This design was run with a modified .lib file in place of the original IHP SG13G2 PDK's. Gate delays, capacitances and power were changed (see the excerpt below), so these are not the results of the original IHP SG13G2. The PDK's .lef, .gds and wire RC files are unchanged.

===== config.mk =====
export PLATFORM = ihp-sg13g2
export DESIGN_NAME = fft_stage_ctrl_flat
export DESIGN_NICKNAME = d
export VERILOG_FILES = /design/src/rtl/fft_stage_ctrl_if.sv /design/src/rtl/fft_stage_ctrl.sv /design/src/flat_wrapper.sv
export SDC_FILE = /design/constraint.sdc
export NUM_CORES = 1
export LEC_CHECK = 0
export BUFFER_PORTS_ARGS = -buffer_cell sg13g2_buf_4
export CORE_ASPECT_RATIO = 0.8
export CORE_UTILIZATION = 45
export DETAILED_ROUTE_END_ITERATION = 16
export LIB_FILES = /design/modified/sg13g2_stdcell_typ_1p20V_25C.lib
export PLACE_DENSITY = 0.69
export SYNTH_ARGS = -nofsm -noshare
export SYNTH_HDL_FRONTEND = slang
export SYNTH_SLANG_ARGS = --single-unit
export TNS_END_PERCENT = 20

===== constraint.sdc =====
create_clock -name clk -period 0.8 [get_ports clk]
set_input_delay 0.08 -clock clk [delete_from_list [all_inputs] [get_ports clk]]
set_output_delay 0.08 -clock clk [all_outputs]
set_load 0.03 [all_outputs]

===== src/rtl/fft_stage_ctrl_if.sv =====
// rtl/fft_stage_ctrl_if.sv - control/status bundle between the FFT stage sequencer and its consumers
// Ports (slave = sequencer side):
//   start       in   request one full transform
//   busy, done  out  transform status
//   lay_cnt, r_lay_cnt, bf_cnt, rd_en              out  read-side sequencing
//   wr_en, wr_lay_cnt, wr_bf_cnt, layer_done       out  write-back side sequencing
interface fft_stage_ctrl_if #(
    parameter int LOG2N = 7
);
    localparam int LW = $clog2(LOG2N);
    localparam int BW = LOG2N - 1;

    logic          start;
    logic          busy;
    logic          done;
    logic [LW-1:0] lay_cnt;
    logic [LOG2N-1:0] r_lay_cnt;
    logic [BW-1:0] bf_cnt;
    logic          rd_en;
    logic          wr_en;
    logic [LW-1:0] wr_lay_cnt;
    logic [BW-1:0] wr_bf_cnt;
    logic          layer_done;

    modport slave (
        input  start,
        output busy, done, lay_cnt, r_lay_cnt, bf_cnt, rd_en,
               wr_en, wr_lay_cnt, wr_bf_cnt, layer_done
    );

    modport master (
        output start,
        input  busy, done, lay_cnt, r_lay_cnt, bf_cnt, rd_en,
               wr_en, wr_lay_cnt, wr_bf_cnt, layer_done
    );
endinterface


===== src/rtl/fft_stage_ctrl.sv =====
// rtl/fft_stage_ctrl.sv - layer/butterfly sequencer for an in-place radix-2 FFT core
// Ports:
//   clk    in  system clock, rising edge
//   rst_n  in  asynchronous active-low reset
//   bus    fft_stage_ctrl_if.slave: start in; busy, done, lay_cnt, r_lay_cnt,
//          bf_cnt, rd_en, wr_en, wr_lay_cnt, wr_bf_cnt, layer_done out
// Every output is a flop; the write-back side is a BF_LAT-deep delay of the read side.
module fft_stage_ctrl #(
    parameter int LOG2N  = 7,
    parameter int BF_LAT = 4
) (
    input  logic clk,
    input  logic rst_n,
    fft_stage_ctrl_if.slave bus
);
    localparam int LW = $clog2(LOG2N);
    localparam int BW = LOG2N - 1;
    localparam logic [BW-1:0] BF_LAST  = '1;
    localparam logic [LW-1:0] LAY_LAST = LW'(LOG2N - 1);

    typedef enum logic [1:0] {S_IDLE, S_RUN, S_DRAIN, S_DONE} state_t;

    state_t r_state, w_state_nxt;

    logic             r_busy, r_done, r_rd_en, r_layer_done;
    logic [LW-1:0]    r_lay;
    logic [LOG2N-1:0] r_lay_oh;
    logic [BW-1:0]    r_bf;

    logic             w_busy_nxt, w_done_nxt, w_rd_en_nxt, w_layer_done_nxt;
    logic [LW-1:0]    w_lay_nxt;
    logic [LOG2N-1:0] w_lay_oh_nxt;
    logic [BW-1:0]    w_bf_nxt;

    // Write-back delay line, stage BF_LAT drives the wr_* outputs.
    logic          r_dly_en  [1:BF_LAT];
    logic [LW-1:0] r_dly_lay [1:BF_LAT];
    logic [BW-1:0] r_dly_bf  [1:BF_LAT];

    // What the write side will show next cycle; used so layer_done can be a
    // flop yet still line up with the last write-back of the layer.
    logic          w_pre_en;
    logic [BW-1:0] w_pre_bf;

    generate
        if (BF_LAT == 1) begin : g_pre_head
            assign w_pre_en = r_rd_en;
            assign w_pre_bf = r_bf;
        end else begin : g_pre_dly
            assign w_pre_en = r_dly_en[BF_LAT-1];
            assign w_pre_bf = r_dly_bf[BF_LAT-1];
        end
    endgenerate

    // State and output registers
    always_ff @(posedge clk or negedge rst_n) begin
        if (!rst_n) begin
            r_state      <= S_IDLE;
            r_busy       <= 1'b0;
            r_done       <= 1'b0;
            r_rd_en      <= 1'b0;
            r_layer_done <= 1'b0;
            r_lay        <= '0;
            r_lay_oh     <= LOG2N'(1);
            r_bf         <= '0;
        end else begin
            r_state      <= w_state_nxt;
            r_busy       <= w_busy_nxt;
            r_done       <= w_done_nxt;
            r_rd_en      <= w_rd_en_nxt;
            r_layer_done <= w_layer_done_nxt;
            r_lay        <= w_lay_nxt;
            r_lay_oh     <= w_lay_oh_nxt;
            r_bf         <= w_bf_nxt;
        end
    end

    // Next state. The layer ends when its last write-back is on the bus
    // (r_layer_done), so the next layer never reads stale RAM contents.
    always_comb begin
        w_state_nxt = r_state;
        case (r_state)
            S_IDLE:  if (bus.start) w_state_nxt = S_RUN;
            S_RUN:   if (r_bf == BF_LAST) w_state_nxt = S_DRAIN;
            S_DRAIN: if (r_layer_done) w_state_nxt = (r_lay == LAY_LAST) ? S_DONE : S_RUN;
            S_DONE:  w_state_nxt = S_IDLE;
            default: w_state_nxt = S_IDLE;
        endcase
    end

    // Output values for the state being entered
    always_comb begin
        w_busy_nxt       = r_busy;
        w_done_nxt       = 1'b0;
        w_rd_en_nxt      = 1'b0;
        w_lay_nxt        = r_lay;
        w_lay_oh_nxt     = r_lay_oh;
        w_bf_nxt         = r_bf;
        w_layer_done_nxt = w_pre_en && (w_pre_bf == BF_LAST);
        case (w_state_nxt)
            S_RUN: begin
                w_busy_nxt  = 1'b1;
                w_rd_en_nxt = 1'b1;
                if (r_state == S_RUN) begin
                    w_bf_nxt = r_bf + BW'(1);
                end else if (r_state == S_DRAIN) begin
                    w_lay_nxt    = r_lay + LW'(1);
                    w_lay_oh_nxt = {r_lay_oh[LOG2N-2:0], 1'b0};
                    w_bf_nxt     = '0;
                end else begin
                    w_lay_nxt    = '0;
                    w_lay_oh_nxt = LOG2N'(1);
                    w_bf_nxt     = '0;
                end
            end
            S_DRAIN: begin
                w_busy_nxt = 1'b1;
                w_bf_nxt   = '0;
            end
            S_DONE: begin
                w_busy_nxt   = 1'b0;
                w_done_nxt   = 1'b1;
                w_lay_nxt    = '0;
                w_lay_oh_nxt = LOG2N'(1);
                w_bf_nxt     = '0;
            end
            default: begin
                w_busy_nxt   = 1'b0;
                w_lay_nxt    = '0;
                w_lay_oh_nxt = LOG2N'(1);
                w_bf_nxt     = '0;
            end
        endcase
    end

    always_ff @(posedge clk or negedge rst_n) begin
        if (!rst_n) begin
            for (int i = 1; i <= BF_LAT; i++) begin
                r_dly_en[i]  <= 1'b0;
                r_dly_lay[i] <= '0;
                r_dly_bf[i]  <= '0;
            end
        end else begin
            r_dly_en[1]  <= r_rd_en;
            r_dly_lay[1] <= r_lay;
            r_dly_bf[1]  <= r_bf;
            for (int i = 2; i <= BF_LAT; i++) begin
                r_dly_en[i]  <= r_dly_en[i-1];
                r_dly_lay[i] <= r_dly_lay[i-1];
                r_dly_bf[i]  <= r_dly_bf[i-1];
            end
        end
    end

    assign bus.busy       = r_busy;
    assign bus.done       = r_done;
    assign bus.lay_cnt    = r_lay;
    assign bus.r_lay_cnt  = r_lay_oh;
    assign bus.bf_cnt     = r_bf;
    assign bus.rd_en      = r_rd_en;
    assign bus.layer_done = r_layer_done;
    assign bus.wr_en      = r_dly_en[BF_LAT];
    assign bus.wr_lay_cnt = r_dly_lay[BF_LAT];
    assign bus.wr_bf_cnt  = r_dly_bf[BF_LAT];
endmodule


===== src/flat_wrapper.sv =====
// flat-port wrapper written by rule: the top's interface ports become plain ports
module fft_stage_ctrl_flat 
#(
    parameter int LOG2N  = 7,
    parameter int BF_LAT = 4
)
  (clk, rst_n, bus_start, bus_busy, bus_done, bus_lay_cnt, bus_r_lay_cnt, bus_bf_cnt, bus_rd_en, bus_wr_en, bus_wr_lay_cnt, bus_wr_bf_cnt, bus_layer_done);
  fft_stage_ctrl_if #(.LOG2N(LOG2N)) bus_i ();
  input  logic clk;
  input  logic rst_n;
  input wire logic [$bits(bus_i.start)-1:0] bus_start;
  output wire logic [$bits(bus_i.busy)-1:0] bus_busy;
  output wire logic [$bits(bus_i.done)-1:0] bus_done;
  output wire logic [$bits(bus_i.lay_cnt)-1:0] bus_lay_cnt;
  output wire logic [$bits(bus_i.r_lay_cnt)-1:0] bus_r_lay_cnt;
  output wire logic [$bits(bus_i.bf_cnt)-1:0] bus_bf_cnt;
  output wire logic [$bits(bus_i.rd_en)-1:0] bus_rd_en;
  output wire logic [$bits(bus_i.wr_en)-1:0] bus_wr_en;
  output wire logic [$bits(bus_i.wr_lay_cnt)-1:0] bus_wr_lay_cnt;
  output wire logic [$bits(bus_i.wr_bf_cnt)-1:0] bus_wr_bf_cnt;
  output wire logic [$bits(bus_i.layer_done)-1:0] bus_layer_done;
  assign bus_i.start = bus_start;
  assign bus_busy = bus_i.busy;
  assign bus_done = bus_i.done;
  assign bus_lay_cnt = bus_i.lay_cnt;
  assign bus_r_lay_cnt = bus_i.r_lay_cnt;
  assign bus_bf_cnt = bus_i.bf_cnt;
  assign bus_rd_en = bus_i.rd_en;
  assign bus_wr_en = bus_i.wr_en;
  assign bus_wr_lay_cnt = bus_i.wr_lay_cnt;
  assign bus_wr_bf_cnt = bus_i.wr_bf_cnt;
  assign bus_layer_done = bus_i.layer_done;
  fft_stage_ctrl #(.LOG2N(LOG2N), .BF_LAT(BF_LAT)) u_core (.clk(clk), .rst_n(rst_n), .bus(bus_i));
endmodule

===== ihp-sg13g2_excerpts/config.mk =====
# Excerpt of ihp-sg13g2/config.mk
# A value set with ?= is a default, which the design's own settings replace.
export DONT_USE_CELLS += \
sg13g2_lgcp_1 \
sg13g2_sighold \
sg13g2_slgcp_1 \
sg13g2_dfrbp_2
export IO_PLACER_V ?= Metal2
export IO_PLACER_H ?= Metal3
export CORE_MARGIN ?= 17.5
export PLACE_DENSITY ?= 0.65
export MIN_ROUTING_LAYER    ?= Metal2
export MAX_ROUTING_LAYER    ?= Metal5

===== ihp-sg13g2_excerpts/tech.lef =====
# Excerpt of ihp-sg13g2/lef/sg13g2_tech.lef
LAYER Metal1
  TYPE ROUTING ;
  DIRECTION HORIZONTAL ;
  PITCH 0.42 ;
  WIDTH 0.16 ;
END Metal1
LAYER Metal2
  TYPE ROUTING ;
  DIRECTION VERTICAL ;
  PITCH 0.48 ;
  WIDTH 0.20 ;
END Metal2
LAYER Metal3
  TYPE ROUTING ;
  DIRECTION HORIZONTAL ;
  PITCH 0.42 ;
  WIDTH 0.20 ;
END Metal3
LAYER Metal4
  TYPE ROUTING ;
  DIRECTION VERTICAL ;
  PITCH 0.48 ;
  WIDTH 0.20 ;
END Metal4
LAYER Metal5
  TYPE ROUTING ;
  DIRECTION HORIZONTAL ;
  PITCH 0.42 ;
  WIDTH 0.20 ;
END Metal5
# Excerpt of ihp-sg13g2/lef/sg13g2_stdcell.lef
SITE CoreSite
  CLASS CORE ;
  SIZE 0.48 BY 3.78 ;
END CoreSite

===== ihp-sg13g2_excerpts/setRC.tcl =====
# Excerpt of ihp-sg13g2/setRC.tcl
# kohm/um and pF/um, for estimates until the routed wires are extracted.
set_layer_rc -layer Metal2 -resistance 2.53519E-03 -capacitance 1.69121E-04
set_layer_rc -layer Metal3 -resistance 1.54329E-03 -capacitance 1.82832E-04
set_layer_rc -layer Metal4 -resistance 6.31424E-04 -capacitance 1.66454E-04
set_layer_rc -layer Metal5 -resistance 6.84051E-04 -capacitance 8.57431E-05
set_wire_rc -signal -resistance 2.07259E-03 -capacitance 1.73072E-04
set_wire_rc -clock -resistance 2.48603E-03 -capacitance 1.44812E-04

===== ihp-sg13g2_excerpts/modified/cells.lib =====
/* Modified .lib (not the original IHP SG13G2 values) */
/* Excerpt of the modified library that the flow read. It holds, for a selection of cell families,
   the type with the most total area after synthesis. Some cells of the worst setup path after
   layout are included. Some of that path's arcs have their delay table, with only the index points
   near the path's slews and loads. Of an arc's conditions, only those that set its delay on the
   path are kept. The other tables are samples, cut to their first index points. Everything else is
   left out. */
/* /design/modified/sg13g2_stdcell_typ_1p20V_25C.lib (modified) */
library (sg13g2_stdcell_typ_1p20V_25C) {
  delay_model : table_lookup;
  capacitive_load_unit (1,pf);
  leakage_power_unit : "1pW";
  time_unit : "1ns";
  voltage_unit : "1V";
  input_threshold_pct_fall : 50;
  input_threshold_pct_rise : 50;
  nom_voltage : 1.2;
  output_threshold_pct_fall : 50;
  output_threshold_pct_rise : 50;
  slew_lower_threshold_pct_fall : 20;
  slew_lower_threshold_pct_rise : 20;
  slew_upper_threshold_pct_fall : 80;
  slew_upper_threshold_pct_rise : 80;
  power_lut_template (POWER_7x7ds1) {
    variable_1 : input_transition_time;
    variable_2 : total_output_net_capacitance;
  }
  lu_table_template (TIMING_DELAY_7x7ds1) {
    variable_1 : input_net_transition;
    variable_2 : total_output_net_capacitance;
  }
  power_lut_template (passive_POWER_7x1ds1) {
    variable_1 : input_transition_time;
  }
  cell (sg13g2_a21o_1) {
    area : 12.7008;
    cell_leakage_power : 172.543;
    pin (X) {
      direction : "output";
      function : "((A1*A2)+B1)";
      timing () {
        related_pin : "A1";
        timing_sense : positive_unate;
        timing_type : combinational;
        cell_rise (TIMING_DELAY_7x7ds1) {
          index_1 ("0.0186, 0.0966");
          index_2 ("0.001, 0.0234, 0.039");
          values ( \
            "0.0613842, 0.11511, 0.148559", \
            "0.0886487, 0.142469, 0.175903" \
          );
        }
      }
    }
    pin (A1) {
      direction : "input";
      capacitance : 0.00361438;
    }
    pin (A2) {
      direction : "input";
      capacitance : 0.00373376;
    }
    pin (B1) {
      direction : "input";
      capacitance : 0.00350007;
    }
  }
  cell (sg13g2_and3_1) {
    area : 12.7008;
    cell_leakage_power : 80.6641;
    pin (X) {
      direction : "output";
      function : "(A*B*C)";
      timing () {
        related_pin : "A";
        timing_sense : positive_unate;
        timing_type : combinational;
        cell_rise (TIMING_DELAY_7x7ds1) {
          index_1 ("0.0186, 0.0966");
          index_2 ("0.001, 0.0234");
          values ( \
            "0.0575363, 0.105925", \
            "0.077888, 0.126604" \
          );
        }
      }
    }
    pin (A) {
      direction : "input";
      capacitance : 0.00253572;
    }
    pin (B) {
      direction : "input";
      capacitance : 0.00251441;
    }
    pin (C) {
      direction : "input";
      capacitance : 0.00252248;
    }
  }
  cell (sg13g2_buf_1) {
    area : 7.2576;
    cell_leakage_power : 57.3648;
    pin (X) {
      direction : "output";
      function : "A";
      timing () {
        related_pin : "A";
        timing_sense : positive_unate;
        timing_type : combinational;
        cell_rise (TIMING_DELAY_7x7ds1) {
          index_1 ("0.0186, 0.0966, 0.174, 0.3294");
          index_2 ("0.001, 0.0234, 0.039");
          values ( \
            "0.0273355, 0.0634233, 0.0873901", \
            "0.0456359, 0.0820754, 0.106081", \
            "0.0570834, 0.0939284, 0.117889", \
            "0.0730994, 0.111487, 0.135402" \
          );
        }
      }
    }
    pin (A) {
      direction : "input";
      capacitance : 0.00226339;
    }
  }
  cell (sg13g2_dfrbpq_1) {
    area : 48.9888;
    cell_leakage_power : 285.889;
    pin (Q) {
      direction : "output";
      function : "IQ";
      timing () {
        related_pin : "CLK";
        timing_sense : non_unate;
        timing_type : rising_edge;
        cell_rise (TIMING_DELAY_7x7ds1) {
          index_1 ("0.0186, 0.0966, 0.174");
          index_2 ("0.0234, 0.039");
          values ( \
            "0.11964, 0.143031", \
            "0.140239, 0.163692", \
            "0.154035, 0.177482" \
          );
        }
      }
    }
    pin (CLK) {
      direction : "input";
      capacitance : 0.00337901;
      internal_power () {
        rise_power (passive_POWER_7x1ds1) {
          index_1 ("0.0186, 0.0966, 0.174");
          values ( \
            "0.0159074, 0.0153511, 0.0153891" \
          );
        }
      }
    }
    pin (D) {
      direction : "input";
      capacitance : 0.00173194;
    }
    pin (RESET_B) {
      direction : "input";
      capacitance : 0.00620573;
    }
    ff (IQ,IQN) {
      clear : "RESET_B'";
      clocked_on : "CLK";
      next_state : "D";
    }
  }
  cell (sg13g2_inv_1) {
    area : 5.4432;
    cell_leakage_power : 50.4026;
    pin (Y) {
      direction : "output";
      function : "!(A)";
      timing () {
        related_pin : "A";
        timing_sense : negative_unate;
        timing_type : combinational;
        cell_rise (TIMING_DELAY_7x7ds1) {
          index_1 ("0.0186, 0.0966");
          index_2 ("0.001, 0.0234");
          values ( \
            "0.0166574, 0.0687665", \
            "0.0322651, 0.103177" \
          );
        }
      }
    }
    pin (A) {
      direction : "input";
      capacitance : 0.00283878;
    }
  }
  cell (sg13g2_mux2_1) {
    area : 18.144;
    cell_leakage_power : 197.071;
    pin (X) {
      direction : "output";
      function : "(!S*A0)+(S*A1)";
      timing () {
        related_pin : "A0";
        timing_sense : positive_unate;
        timing_type : combinational;
        cell_rise (TIMING_DELAY_7x7ds1) {
          index_1 ("0.0186, 0.0966, 0.174");
          index_2 ("0.001, 0.0234");
          values ( \
            "0.0544337, 0.103091", \
            "0.0789026, 0.127789", \
            "0.0955535, 0.145055" \
          );
        }
      }
    }
    pin (A0) {
      direction : "input";
      capacitance : 0.00297519;
    }
    pin (A1) {
      direction : "input";
      capacitance : 0.00308653;
    }
    pin (S) {
      direction : "input";
      capacitance : 0.00540383;
    }
  }
  cell (sg13g2_nand4_1) {
    area : 10.8864;
    cell_leakage_power : 57.6902;
    pin (Y) {
      direction : "output";
      function : "!(A*B*C*D)";
      timing () {
        related_pin : "C";
        timing_sense : negative_unate;
        timing_type : combinational;
        cell_fall (TIMING_DELAY_7x7ds1) {
          index_1 ("0.0186, 0.0966");
          index_2 ("0.001, 0.0234");
          values ( \
            "0.0395949, 0.128557", \
            "0.05242, 0.143551" \
          );
        }
      }
      internal_power () {
        related_pin : "D";
        rise_power (POWER_7x7ds1) {
          index_1 ("0.0186, 0.0966");
          index_2 ("0.001, 0.0234, 0.039");
          values ( \
            "0.00385021, 0.00378836, 0.00378395", \
            "0.00351666, 0.00365112, 0.003567" \
          );
        }
      }
    }
    pin (A) {
      direction : "input";
      capacitance : 0.00327297;
    }
    pin (B) {
      direction : "input";
      capacitance : 0.00343179;
    }
    pin (C) {
      direction : "input";
      capacitance : 0.00345314;
    }
    pin (D) {
      direction : "input";
      capacitance : 0.00341925;
    }
  }
  cell (sg13g2_nor2_1) {
    area : 7.2576;
    cell_leakage_power : 58.0465;
    pin (Y) {
      direction : "output";
      function : "!(A+B)";
    }
    pin (A) {
      direction : "input";
      capacitance : 0.00337515;
    }
    pin (B) {
      direction : "input";
      capacitance : 0.00324016;
    }
  }
  cell (sg13g2_nor2b_1) {
    area : 9.072;
    pin (Y) {
      direction : "output";
      function : "!(A+!B_N)";
      timing () {
        related_pin : "B_N";
        timing_sense : positive_unate;
        timing_type : combinational;
        cell_rise (TIMING_DELAY_7x7ds1) {
          index_1 ("0.0186, 0.0966, 0.174");
          index_2 ("0.001, 0.0234, 0.039");
          values ( \
            "0.0517612, 0.146303, 0.210956", \
            "0.0759089, 0.170629, 0.23548", \
            "0.0914321, 0.186283, 0.25111" \
          );
        }
      }
    }
    pin (A) {
      direction : "input";
      capacitance : 0.00324506;
    }
    pin (B_N) {
      direction : "input";
      capacitance : 0.00251518;
    }
  }
  cell (sg13g2_o21ai_1) {
    area : 9.072;
    cell_leakage_power : 122.841;
    pin (Y) {
      direction : "output";
      function : "!((A1+A2)*B1)";
      timing () {
        related_pin : "B1";
        timing_sense : negative_unate;
        timing_type : combinational;
        when : "(!A1 * A2)";
        cell_rise (TIMING_DELAY_7x7ds1) {
          index_1 ("0.0186, 0.0966");
          index_2 ("0.001, 0.0234");
          values ( \
            "0.0191342, 0.07582", \
            "0.0364942, 0.107497" \
          );
        }
      }
      internal_power () {
        related_pin : "B1";
        rise_power (POWER_7x7ds1) {
          index_1 ("0.0186, 0.0966, 0.174");
          index_2 ("0.001, 0.0234, 0.039");
          values ( \
            "0.00160531, 0.00209212, 0.00208489", \
            "0.00145993, 0.00186839, 0.00190533", \
            "0.00160048, 0.00173127, 0.00186052" \
          );
        }
      }
    }
    pin (A1) {
      direction : "input";
      capacitance : 0.00340527;
    }
    pin (A2) {
      direction : "input";
      capacitance : 0.00337401;
    }
    pin (B1) {
      direction : "input";
      capacitance : 0.00324173;
    }
  }
  cell (sg13g2_or2_1) {
    area : 9.072;
    cell_leakage_power : 72.3838;
    pin (X) {
      direction : "output";
      function : "(A+B)";
      timing () {
        related_pin : "A";
        timing_sense : positive_unate;
        timing_type : combinational;
        cell_rise (TIMING_DELAY_7x7ds1) {
          index_1 ("0.0186, 0.0966, 0.174");
          index_2 ("0.001, 0.0234, 0.039");
          values ( \
            "0.0479117, 0.10399, 0.140908", \
            "0.0795008, 0.136024, 0.172987", \
            "0.0998725, 0.157134, 0.194063" \
          );
        }
      }
    }
    pin (A) {
      direction : "input";
      capacitance : 0.00264156;
    }
    pin (B) {
      direction : "input";
      capacitance : 0.00245792;
    }
  }
  cell (sg13g2_xnor2_1) {
    area : 14.5152;
    cell_leakage_power : 146.075;
    pin (Y) {
      direction : "output";
      function : "!(A^B)";
      timing () {
        related_pin : "A";
        timing_sense : non_unate;
        timing_type : combinational;
        cell_rise (TIMING_DELAY_7x7ds1) {
          index_1 ("0.0186, 0.0966, 0.174");
          index_2 ("0.001, 0.0234, 0.039");
          values ( \
            "0.0342695, 0.117441, 0.174099", \
            "0.0516208, 0.137707, 0.194594", \
            "0.0623997, 0.155211, 0.212589" \
          );
        }
      }
    }
    pin (A) {
      direction : "input";
      capacitance : 0.00663371;
    }
    pin (B) {
      direction : "input";
      capacitance : 0.00600421;
    }
  }
}

The following results are with the modified .lib, not the original.
## Word level (Yosys, flattened, before mapping)

Cells that the tools add are included.

| word-level totals | value |
|---|---|
| logic and storage cells | 53 |
| input port bits | 3 |
| output and inout bits | 30 |
| bits in registers | 62 |

| operators by class | value |
|---|---|
| eq/ne operators | 10 |
| reductions and logical operators | 4 |
| muxes and demuxes | 16 |
| bitwise operators | 1 |
| add/sub/neg operators | 2 |

Operators with widths:

| cell | count |
|---|---|
| 7-bit 2-to-1 mux | 2 |
| 7-bit case mux with 2 select lines | 1 |
| 6-bit equality test (second input constant) | 2 |
| 6-bit 2-to-1 mux | 2 |
| 2-bit equality test (second input constant) | 4 |
| 2-bit 2-to-1 mux | 4 |
| 2-bit case mux with 4 select lines | 1 |
| 6-bit by 1-bit adder with 6-bit output (second input constant) | 1 |
| 3-bit 2-to-1 mux | 2 |
| 3-bit case mux with 2 select lines | 1 |
| 2-bit by 1-bit equality test with 1-bit output (second input constant) | 2 |
| 3-bit by 1-bit adder with 3-bit output (second input constant) | 1 |
| 3-bit equality test (second input constant) | 1 |
| 1-bit 2-to-1 mux | 3 |
| 2-bit logical NOT | 1 |
| 2-bit != test (second input constant) | 1 |
| 2-bit AND reduction | 1 |
| 2-bit OR reduction | 1 |
| 1-bit logical AND | 1 |
| 1-bit NOT | 1 |

## Longest topological paths before layout

| logic depth | value |
|---|---|
| word-level depth | 7 |
| mapped depth | 4 |
| gate-level depth less buffers | 3 |

## Worst setup path after synthesis

OpenSTA, ideal clock, no wires.

| path | value |
|---|---|
| kind | reg-to-reg |
| start point | register u_core.r_bf[0], in the netlist u_core.bus.bf_cnt[0] |
| end point | register u_core.r_rd_en, in the netlist u_core.bus.rd_en |
| arrival time | 0.461 ns |
| clock period less this slack | 0.525 ns |
| data required time | 0.736 ns |
| cell stages (with the launch flop) | 4 |
| library setup time | 0.064 ns |
| setup slack | 0.275 ns |
| path buffers | 0 |
| cell sequence | dfrbpq_1 -> and4_2 -> a221oi_1 -> or2_1 |

| between the ends | value |
|---|---|
| word-level cells in the longest chain between the ends | 5 |

Ends and longest elaborated chain:

| item | RTL line | source |
|---|---|---|
| start, declared | fft_stage_ctrl.sv:28 | `logic [BW-1:0] r_bf;` |
| start signal, assigned | fft_stage_ctrl.sv:74 | `r_bf <= w_bf_nxt;` |
| 6-bit equality test | fft_stage_ctrl.sv:84 | `S_RUN: if (r_bf == BF_LAST) w_state_nxt = S_DRAIN;` |
| 2-bit 2-to-1 mux | fft_stage_ctrl.sv:84 |  |
| 2-bit case mux with 4 select lines | fft_stage_ctrl.sv:82 | `case (r_state)` |
| 2-bit by 1-bit equality test with 1-bit output | fft_stage_ctrl.sv:100 | `case (w_state_nxt)` |
| 1-bit 2-to-1 mux | fft_stage_ctrl.sv:100 |  |
| via u_core.w_rd_en_nxt | fft_stage_ctrl.sv:30 | `logic w_busy_nxt, w_done_nxt, w_rd_en_nxt, w_layer_done_nxt;` |
| end signal, assigned | fft_stage_ctrl.sv:70 | `r_rd_en <= w_rd_en_nxt;` |
| end, declared | fft_stage_ctrl.sv:25 | `logic r_busy, r_done, r_rd_en, r_layer_done;` |

The timed path passes the listed nets, and every way through them passes these cells.
A chain may end at the register's enable or synchronous reset.

## Worst setup path after layout

| path | value |
|---|---|
| start point | register u_core.r_state[1] |
| end point | register u_core.r_lay_oh[1], in the netlist u_core.bus.r_lay_cnt[1] |

| between the ends | value |
|---|---|
| word-level cells in the longest chain between the ends | 5 |
| elaborated cells on any way between the ends | 16 |
| those cells by class | 6 x eq/ne; 7 x mux; 1 x bitwise; 2 x reduce/logical |

Ends and longest elaborated chain:

| item | RTL line | source |
|---|---|---|
| start, declared | fft_stage_ctrl.sv:23 | `state_t r_state, w_state_nxt;` |
| start signal, assigned | fft_stage_ctrl.sv:67 | `r_state <= w_state_nxt;` |
| 2-bit equality test (tied with other cells) | fft_stage_ctrl.sv:82 |  |
| 2-bit case mux with 4 select lines | fft_stage_ctrl.sv:82 |  |
| 2-bit by 1-bit equality test with 1-bit output or 2-bit equality test (tied branches) | fft_stage_ctrl.sv:100 |  |
| 2-bit != test (no line) or 1-bit NOT (tied branches) | - |  |
| 2-bit AND reduction (no line) | - |  |
| end signal, assigned | fft_stage_ctrl.sv:73 | `r_lay_oh <= w_lay_oh_nxt;` |
| end, declared | fft_stage_ctrl.sv:27 | `logic [LOG2N-1:0] r_lay_oh;` |

Several ways; a longest one is shown, not always the timed one. The select of a mux whose other input is x is not followed.

## Use of the excerpt's cells after synthesis

Instances and area:

| cell type | count | area of all instances (um2) |
|---|---|---|
| dfrbpq_1 | 62 | 3037.3 |
| o21ai_1 | 12 | 108.9 |
| nand4_1 | 8 | 87.1 |
| buf_1 | 10 | 72.6 |
| nor2_1 | 9 | 65.3 |
| inv_1 | 11 | 59.9 |
| mux2_1 | 3 | 54.4 |
| a21o_1 | 3 | 38.1 |
| xnor2_1 | 2 | 29.0 |
| and3_1 | 2 | 25.4 |
| nor2b_1 | 1 | 9.1 |
| or2_1 | 1 | 9.1 |
| other types (14) | 23 | 241.3 |
| all cells | 147 | 3837.5 |

## Worst setup path after layout, arc by arc

With extracted wires. A load is pins plus wire; the timer also models wire resistance, so a delay can differ from the table's value at that load.

| start of the path | value |
|---|---|
| kind | reg-to-reg |
| launch clock arrival | 0.1630 ns |

Arcs:

| cell type | arc | edge in and out | input wire delay (ns) | slew at the input (ns) | load capacitance (pF) | arc delay (ns) | output arrival (ns) |
|---|---|---|---|---|---|---|---|
| dfrbpq_1 | CLK -> Q | rise -> rise | 0.0000 | 0.0153 | 0.0300 | 0.1284 | 0.2914 |
| nor2b_1 | B_N -> Y | rise -> rise | 0.0002 | 0.0687 | 0.0224 | 0.1576 | 0.4492 |
| buf_1 | A -> X | rise -> rise | 0.0002 | 0.1440 | 0.0330 | 0.1038 | 0.5532 |
| nand4_1 | C -> Y | rise -> fall | 0.0004 | 0.0773 | 0.0041 | 0.0617 | 0.6153 |
| o21ai_1 | B1 -> Y | fall -> rise | 0.0000 | 0.0436 | 0.0054 | 0.0368 | 0.6521 |

| at the end point | value |
|---|---|
| arrival time | 0.6522 ns |
| data required time | 0.8927 ns |
| setup slack | 0.2406 ns |

The following results are with the modified .lib, not the original.
==> impl_metrics.prom <==
# TYPE chip_impl_metric gauge
chip_impl_metric{name="filler_cell_count",unit=""} 394
chip_impl_metric{name="htree_num_levels",unit=""} 4
chip_impl_metric{name="power_switching_share",unit=""} 0.101
chip_impl_metric{name="start_util",unit=""} 0.471
chip_impl_metric{name="simple_gate_share_of_the_synthesized_area",unit=""} 0.0903
chip_impl_info{name="criticalPathCategory",value="flop to flop"} 1
chip_impl_metric{name="num-nets-final",unit=""} 203
chip_impl_metric{name="drive_gt1_frac",unit=""} 0.275
chip_impl_metric{name="max-cap-violations",unit=""} 0
chip_impl_metric{name="ir_drop",unit="mV"} 13.7
chip_impl_metric{name="dpl.hpwl",unit="mm"} 3.62
chip_impl_metric{name="post_drt_via_cell_ratio",unit=""} 5.88
chip_impl_metric{name="power_density",unit="nW/um^2"} 1900
chip_impl_metric{name="post_cts.repair.setup_buffers",unit=""} 0
chip_impl_metric{name="layout_worst_path_cycle_share",unit=""} 0.699
chip_impl_info{name="post_synth_most_frequent_cells",value="sg13g2_dfrbpq_1 (62), sg13g2_o21ai_1 (12), sg13g2_inv_1 (11)"} 1
chip_impl_metric{name="multi_input_logic_area",unit="um^2"} 644
chip_impl_metric{name="wl_metal3",unit="mm"} 2.15
chip_impl_info{name="routed.top_layer",value="Metal4"} 1
chip_impl_metric{name="timing.critical_path.required",unit="ns"} 0.89
chip_impl_metric{name="share_comb_of_total_power",unit=""} 0.007
chip_impl_metric{name="clk_transition_reported_paths",unit="ns"} 0.02
chip_impl_metric{name="post_synth_xor_area_fraction",unit=""} 0.0151
chip_impl_metric{name="worst_slew_pin_slew",unit="ns"} 0.144
chip_impl_info{name="setup.worst_path.end",value="u_core.bus.r_lay_cnt[1]$_DFFE_PN0P_"} 1
chip_impl_info{name="yosys.area.top_type",value="sg13g2_dfrbpq_1"} 1
chip_impl_metric{name="regToRegSetupSlack",unit="ns"} 0.24
chip_impl_metric{name="rows",unit=""} 21
chip_impl_info{name="cell_by_cell_trace_of_the_critical_path",value="nor2b_1 > buf_1 > nand4_1 > o21ai_1"} 1
chip_impl_metric{name="synthesis.area_per_instance",unit="um^2"} 26.1
chip_impl_metric{name="number_of_detailed_routing_iterations_run_before_antenna_repair",unit=""} 4
chip_impl_info{name="regToRegEndpoint",value="u_core.bus.r_lay_cnt[1]$_DFFE_PN0P_"} 1
chip_impl_metric{name="share_of_power_burned_in_the_clock_network",unit=""} 0.344
chip_impl_metric{name="gp_congestion",unit=""} 0.480
chip_impl_metric{name="ff_latch_area",unit="um^2"} 3040
chip_impl_metric{name="initial_antenna_violation_count",unit=""} 0
chip_impl_metric{name="crit_fanout",unit=""} 7
chip_impl_metric{name="clock_tree.buffer_depth",unit=""} 2
chip_impl_metric{name="stdcell_area",unit="um^2"} 4730
chip_impl_metric{name="drc_errors",unit=""} 0
chip_impl_metric{name="die_y",unit="um"} 118
chip_impl_metric{name="fp.coreArea",unit="um^2"} 8150
chip_impl_metric{name="ctsResizeCount",unit=""} 0
chip_impl_metric{name="yosys-mux-area-fraction",unit=""} 0.0142
chip_impl_metric{name="port_buffers",unit=""} 32
chip_impl_info{name="synth_top_flop_cell",value="sg13g2_dfrbpq_1"} 1
chip_impl_metric{name="grt_start_max_net_pins",unit=""} 17
chip_impl_metric{name="well_tap_count",unit=""} 0
chip_impl_metric{name="area_after_dpl",unit="um^2"} 4310
chip_impl_metric{name="synth-compound-area-share",unit=""} 0.0482
chip_impl_metric{name="cts_hold_buf",unit=""} 0
chip_impl_metric{name="timing.setup.tns",unit="ns"} 0
chip_impl_info{name="cp-end-kind",value="flop"} 1
chip_impl_metric{name="via_count",unit=""} 1175
chip_impl_metric{name="fanout_violations",unit=""} 1
chip_impl_metric{name="ys_types",unit=""} 26
chip_impl_metric{name="track_usage",unit=""} 0.0456
chip_impl_metric{name="clock_sink_count",unit=""} 62
chip_impl_metric{name="final-max-slew-violation-count",unit=""} 0
chip_impl_metric{name="post_drt_wl_per_cell",unit="um"} 24.1
chip_impl_metric{name="wire_length_of_the_first_global_routing_pass",unit="mm"} 7.91
chip_impl_info{name="failed_checks",value="max-fanout violations"} 1
chip_impl_metric{name="grt-ovfl-total",unit=""} 0
chip_impl_metric{name="route.metal4.wl",unit="um"} 59
chip_impl_info{name="yosys-top-cells-area",value="sg13g2_dfrbpq_1 (79%), sg13g2_o21ai_1 (2.8%), sg13g2_nand4_1 (2.3%), sg13g2_buf_1 (1.9%), sg13g2_nor2_1 (1.7%)"} 1
chip_impl_metric{name="achievable-frequency",unit="MHz"} 1790
chip_impl_metric{name="fin_ws",unit="ns"} 0.241
chip_impl_metric{name="clk-insertion-delay-late",unit="ns"} 0.16
chip_impl_metric{name="power.static_leakage",unit="nW"} 187
chip_impl_metric{name="area_growth_syn_to_layout",unit="%"} 23.3
chip_impl_metric{name="route.final.wire_length",unit="mm"} 4.82
chip_impl_metric{name="timing.final.hold_violations",unit=""} 0
chip_impl_metric{name="finalSetupViolations",unit=""} 0
chip_impl_metric{name="post_detailed_route_count_of_antenna_violating_nets",unit=""} 0
chip_impl_info{name="yosysMostFrequentCell",value="sg13g2_dfrbpq_1"} 1
chip_impl_info{name="startpoint_type",value="flop"} 1
chip_impl_metric{name="cp_slowest_stage_delay",unit="ns"} 0.16
chip_impl_metric{name="dieWidth",unit="um"} 138
chip_impl_metric{name="arrival",unit="ns"} 0.65
chip_impl_metric{name="grt_pass1_vias",unit=""} 1217
chip_impl_metric{name="worst_clock_skew",unit="ns"} 0.00153
chip_impl_info{name="synth_comb_area_leader",value="simple AND/OR/NAND/NOR gates"} 1
chip_impl_info{name="clock-root-buffer",value="sg13g2_buf_4"} 1
chip_impl_metric{name="detail_route.wirelength.metal2",unit="mm"} 2.60
chip_impl_info{name="cts_tree",value="done"} 1
chip_impl_info{name="rsz0062_at_grt",value="false"} 1
chip_impl_metric{name="seq_power_share",unit=""} 0.649
chip_impl_metric{name="mapped_area",unit="um^2"} 3840
chip_impl_metric{name="yosys_warnings",unit=""} 1
chip_impl_metric{name="netlist.area_leader.share",unit=""} 0.791
chip_impl_metric{name="intPower",unit="mW"} 8.07
chip_impl_metric{name="cts-buffers-inserted",unit=""} 17
chip_impl_metric{name="worst-r2r-cell-count",unit=""} 4
chip_impl_info{name="hold_path_class",value="input port to async pin"} 1
chip_impl_metric{name="syn_nets",unit=""} 150
chip_impl_info{name="status",value="finished with violations"} 1
chip_impl_metric{name="number_of_drc_markers_in_iteration_0",unit=""} 28
chip_impl_metric{name="ys_ff_latch",unit=""} 62
chip_impl_info{name="timing.rr.start",value="u_core.r_state[1]$_DFF_PN0_"} 1
chip_impl_metric{name="timing.slew.headroom",unit=""} 0.943
chip_impl_metric{name="post_synth_inst_count",unit=""} 147
chip_impl_metric{name="timing.final.crit_period",unit="ns"} 0.559
chip_impl_info{name="timing.critical_path.from",value="u_core.r_state[1]$_DFF_PN0_"} 1
chip_impl_metric{name="antenna_cells",unit=""} 0
chip_impl_metric{name="synth.yosys.seq_area_share",unit=""} 0.791
chip_impl_metric{name="top_level_ports",unit=""} 33
chip_impl_info{name="cp_slowest_cell",value="sg13g2_nor2b_1"} 1
chip_impl_metric{name="pre_cts_ws",unit="ns"} 0.244
chip_impl_metric{name="die-area",unit="um^2"} 16300
chip_impl_metric{name="switchingPower",unit="uW"} 903
==> power by group through the flow <==
stage	logic, mW	clock network [mW]	registers [mW]
finish	0.0645	3.08	5.82
global route	0.0705	3.26	5.82
CTS	0.0656	3.13	5.82
detailed placement	0.0654	0	5.85
global placement	0.0636	0	5.85
floorplan	0.000595	0	5.85
==> state kept, by name, summed over array words and instances, names as in the netlist <==
register	count
u_core.r_dly_en	2
u_core.bus.r_lay_cnt	7
u_core.bus.lay_cnt	3
u_core.bus.done	1
u_core.w_pre_bf	6
u_core.bus.bf_cnt	6
u_core.bus.rd_en	1
u_core.r_dly_lay	9
u_core.bus.busy	1
u_core.bus.layer_done	1
u_core.r_state	2
u_core.bus.wr_bf_cnt	6
u_core.bus.wr_lay_cnt	3
u_core.w_pre_en	1
u_core.r_dly_bf	12
u_core.bus.wr_en	1
==> worst min-delay path by stage <==
stage | start | end | cells after the start
after floorplan | u_core.r_dly_lay[3]$_DFF_PN0_ | u_core.bus.wr_lay_cnt[0]$_DFF_PN0_ | 0
after global routing | rst_n | u_core.bus.r_lay_cnt[2]$_DFFE_PN0P_ | 1
final | rst_n | u_core.bus.r_lay_cnt[3]$_DFFE_PN0P_ | 1
after detailed placement | u_core.r_dly_en[3]$_DFF_PN0_ | u_core.r_dly_en[2]$_DFF_PN0_ | 0
after CTS | rst_n | u_core.bus.r_lay_cnt[2]$_DFFE_PN0P_ | 1
after global placement | u_core.r_dly_lay[11]$_DFF_PN0_ | u_core.r_dly_lay[8]$_DFF_PN0_ | 0
==> layer usage <==
metal	vias up	track usage
Metal3	15	0.0710
Metal5	-	0
Metal2	519	0.118
Metal4	0	0
Metal1	641	-
==> per-stage QoR <==
stage	hold WS, ns	power, mW	utilization	std cells
after floorplan	0.0984	5.85	-	147
after global placement	0.0985	5.91	0.528	181
after detailed placement	0.0987	5.91	0.528	181
after CTS	0.0188	9.02	0.580	200
after global routing	0.0122	9.15	0.580	200
final	0.0253	8.97	0.580	200
==> final cells by class <==
type,instances,share of cell area
inverters,11,0.0127
flip-flops and latches,62,0.642
multi-input cells,62,0.136
repair buffers,46,0.120
clock buffers,19,0.0890
==> cells in the final DEF (no fill, tap or decap), types with 4 or more instances in the layout <==
master	instances
sg13g2_dfrbpq_1	62
sg13g2_buf_4	35
sg13g2_buf_8	16
sg13g2_buf_1	13
sg13g2_o21ai_1	12
sg13g2_inv_1	11
sg13g2_nor2_1	9
sg13g2_nand4_1	8
sg13g2_nand2_1	5
sg13g2_nand2b_1	4
==> cell families after synthesis <==
logic type / count (synthesis)
AOI/OAI and AO/OA: 18
xor gates and xnor gates: 4
buffers and inverters: 23
DFF: 62
muxes: 3
and+or+nand+nor: 37
==> critical path, delay by kind of cell (launching register included) <==
kind,cells,cell delay [ns]
buffers and inverters,1,0.10
flip-flops,1,0.13
AO/OA/AOI/OAI,1,0.04
AND/OR/NAND/NOR,2,0.22
(Power assumes the default switching activity.)
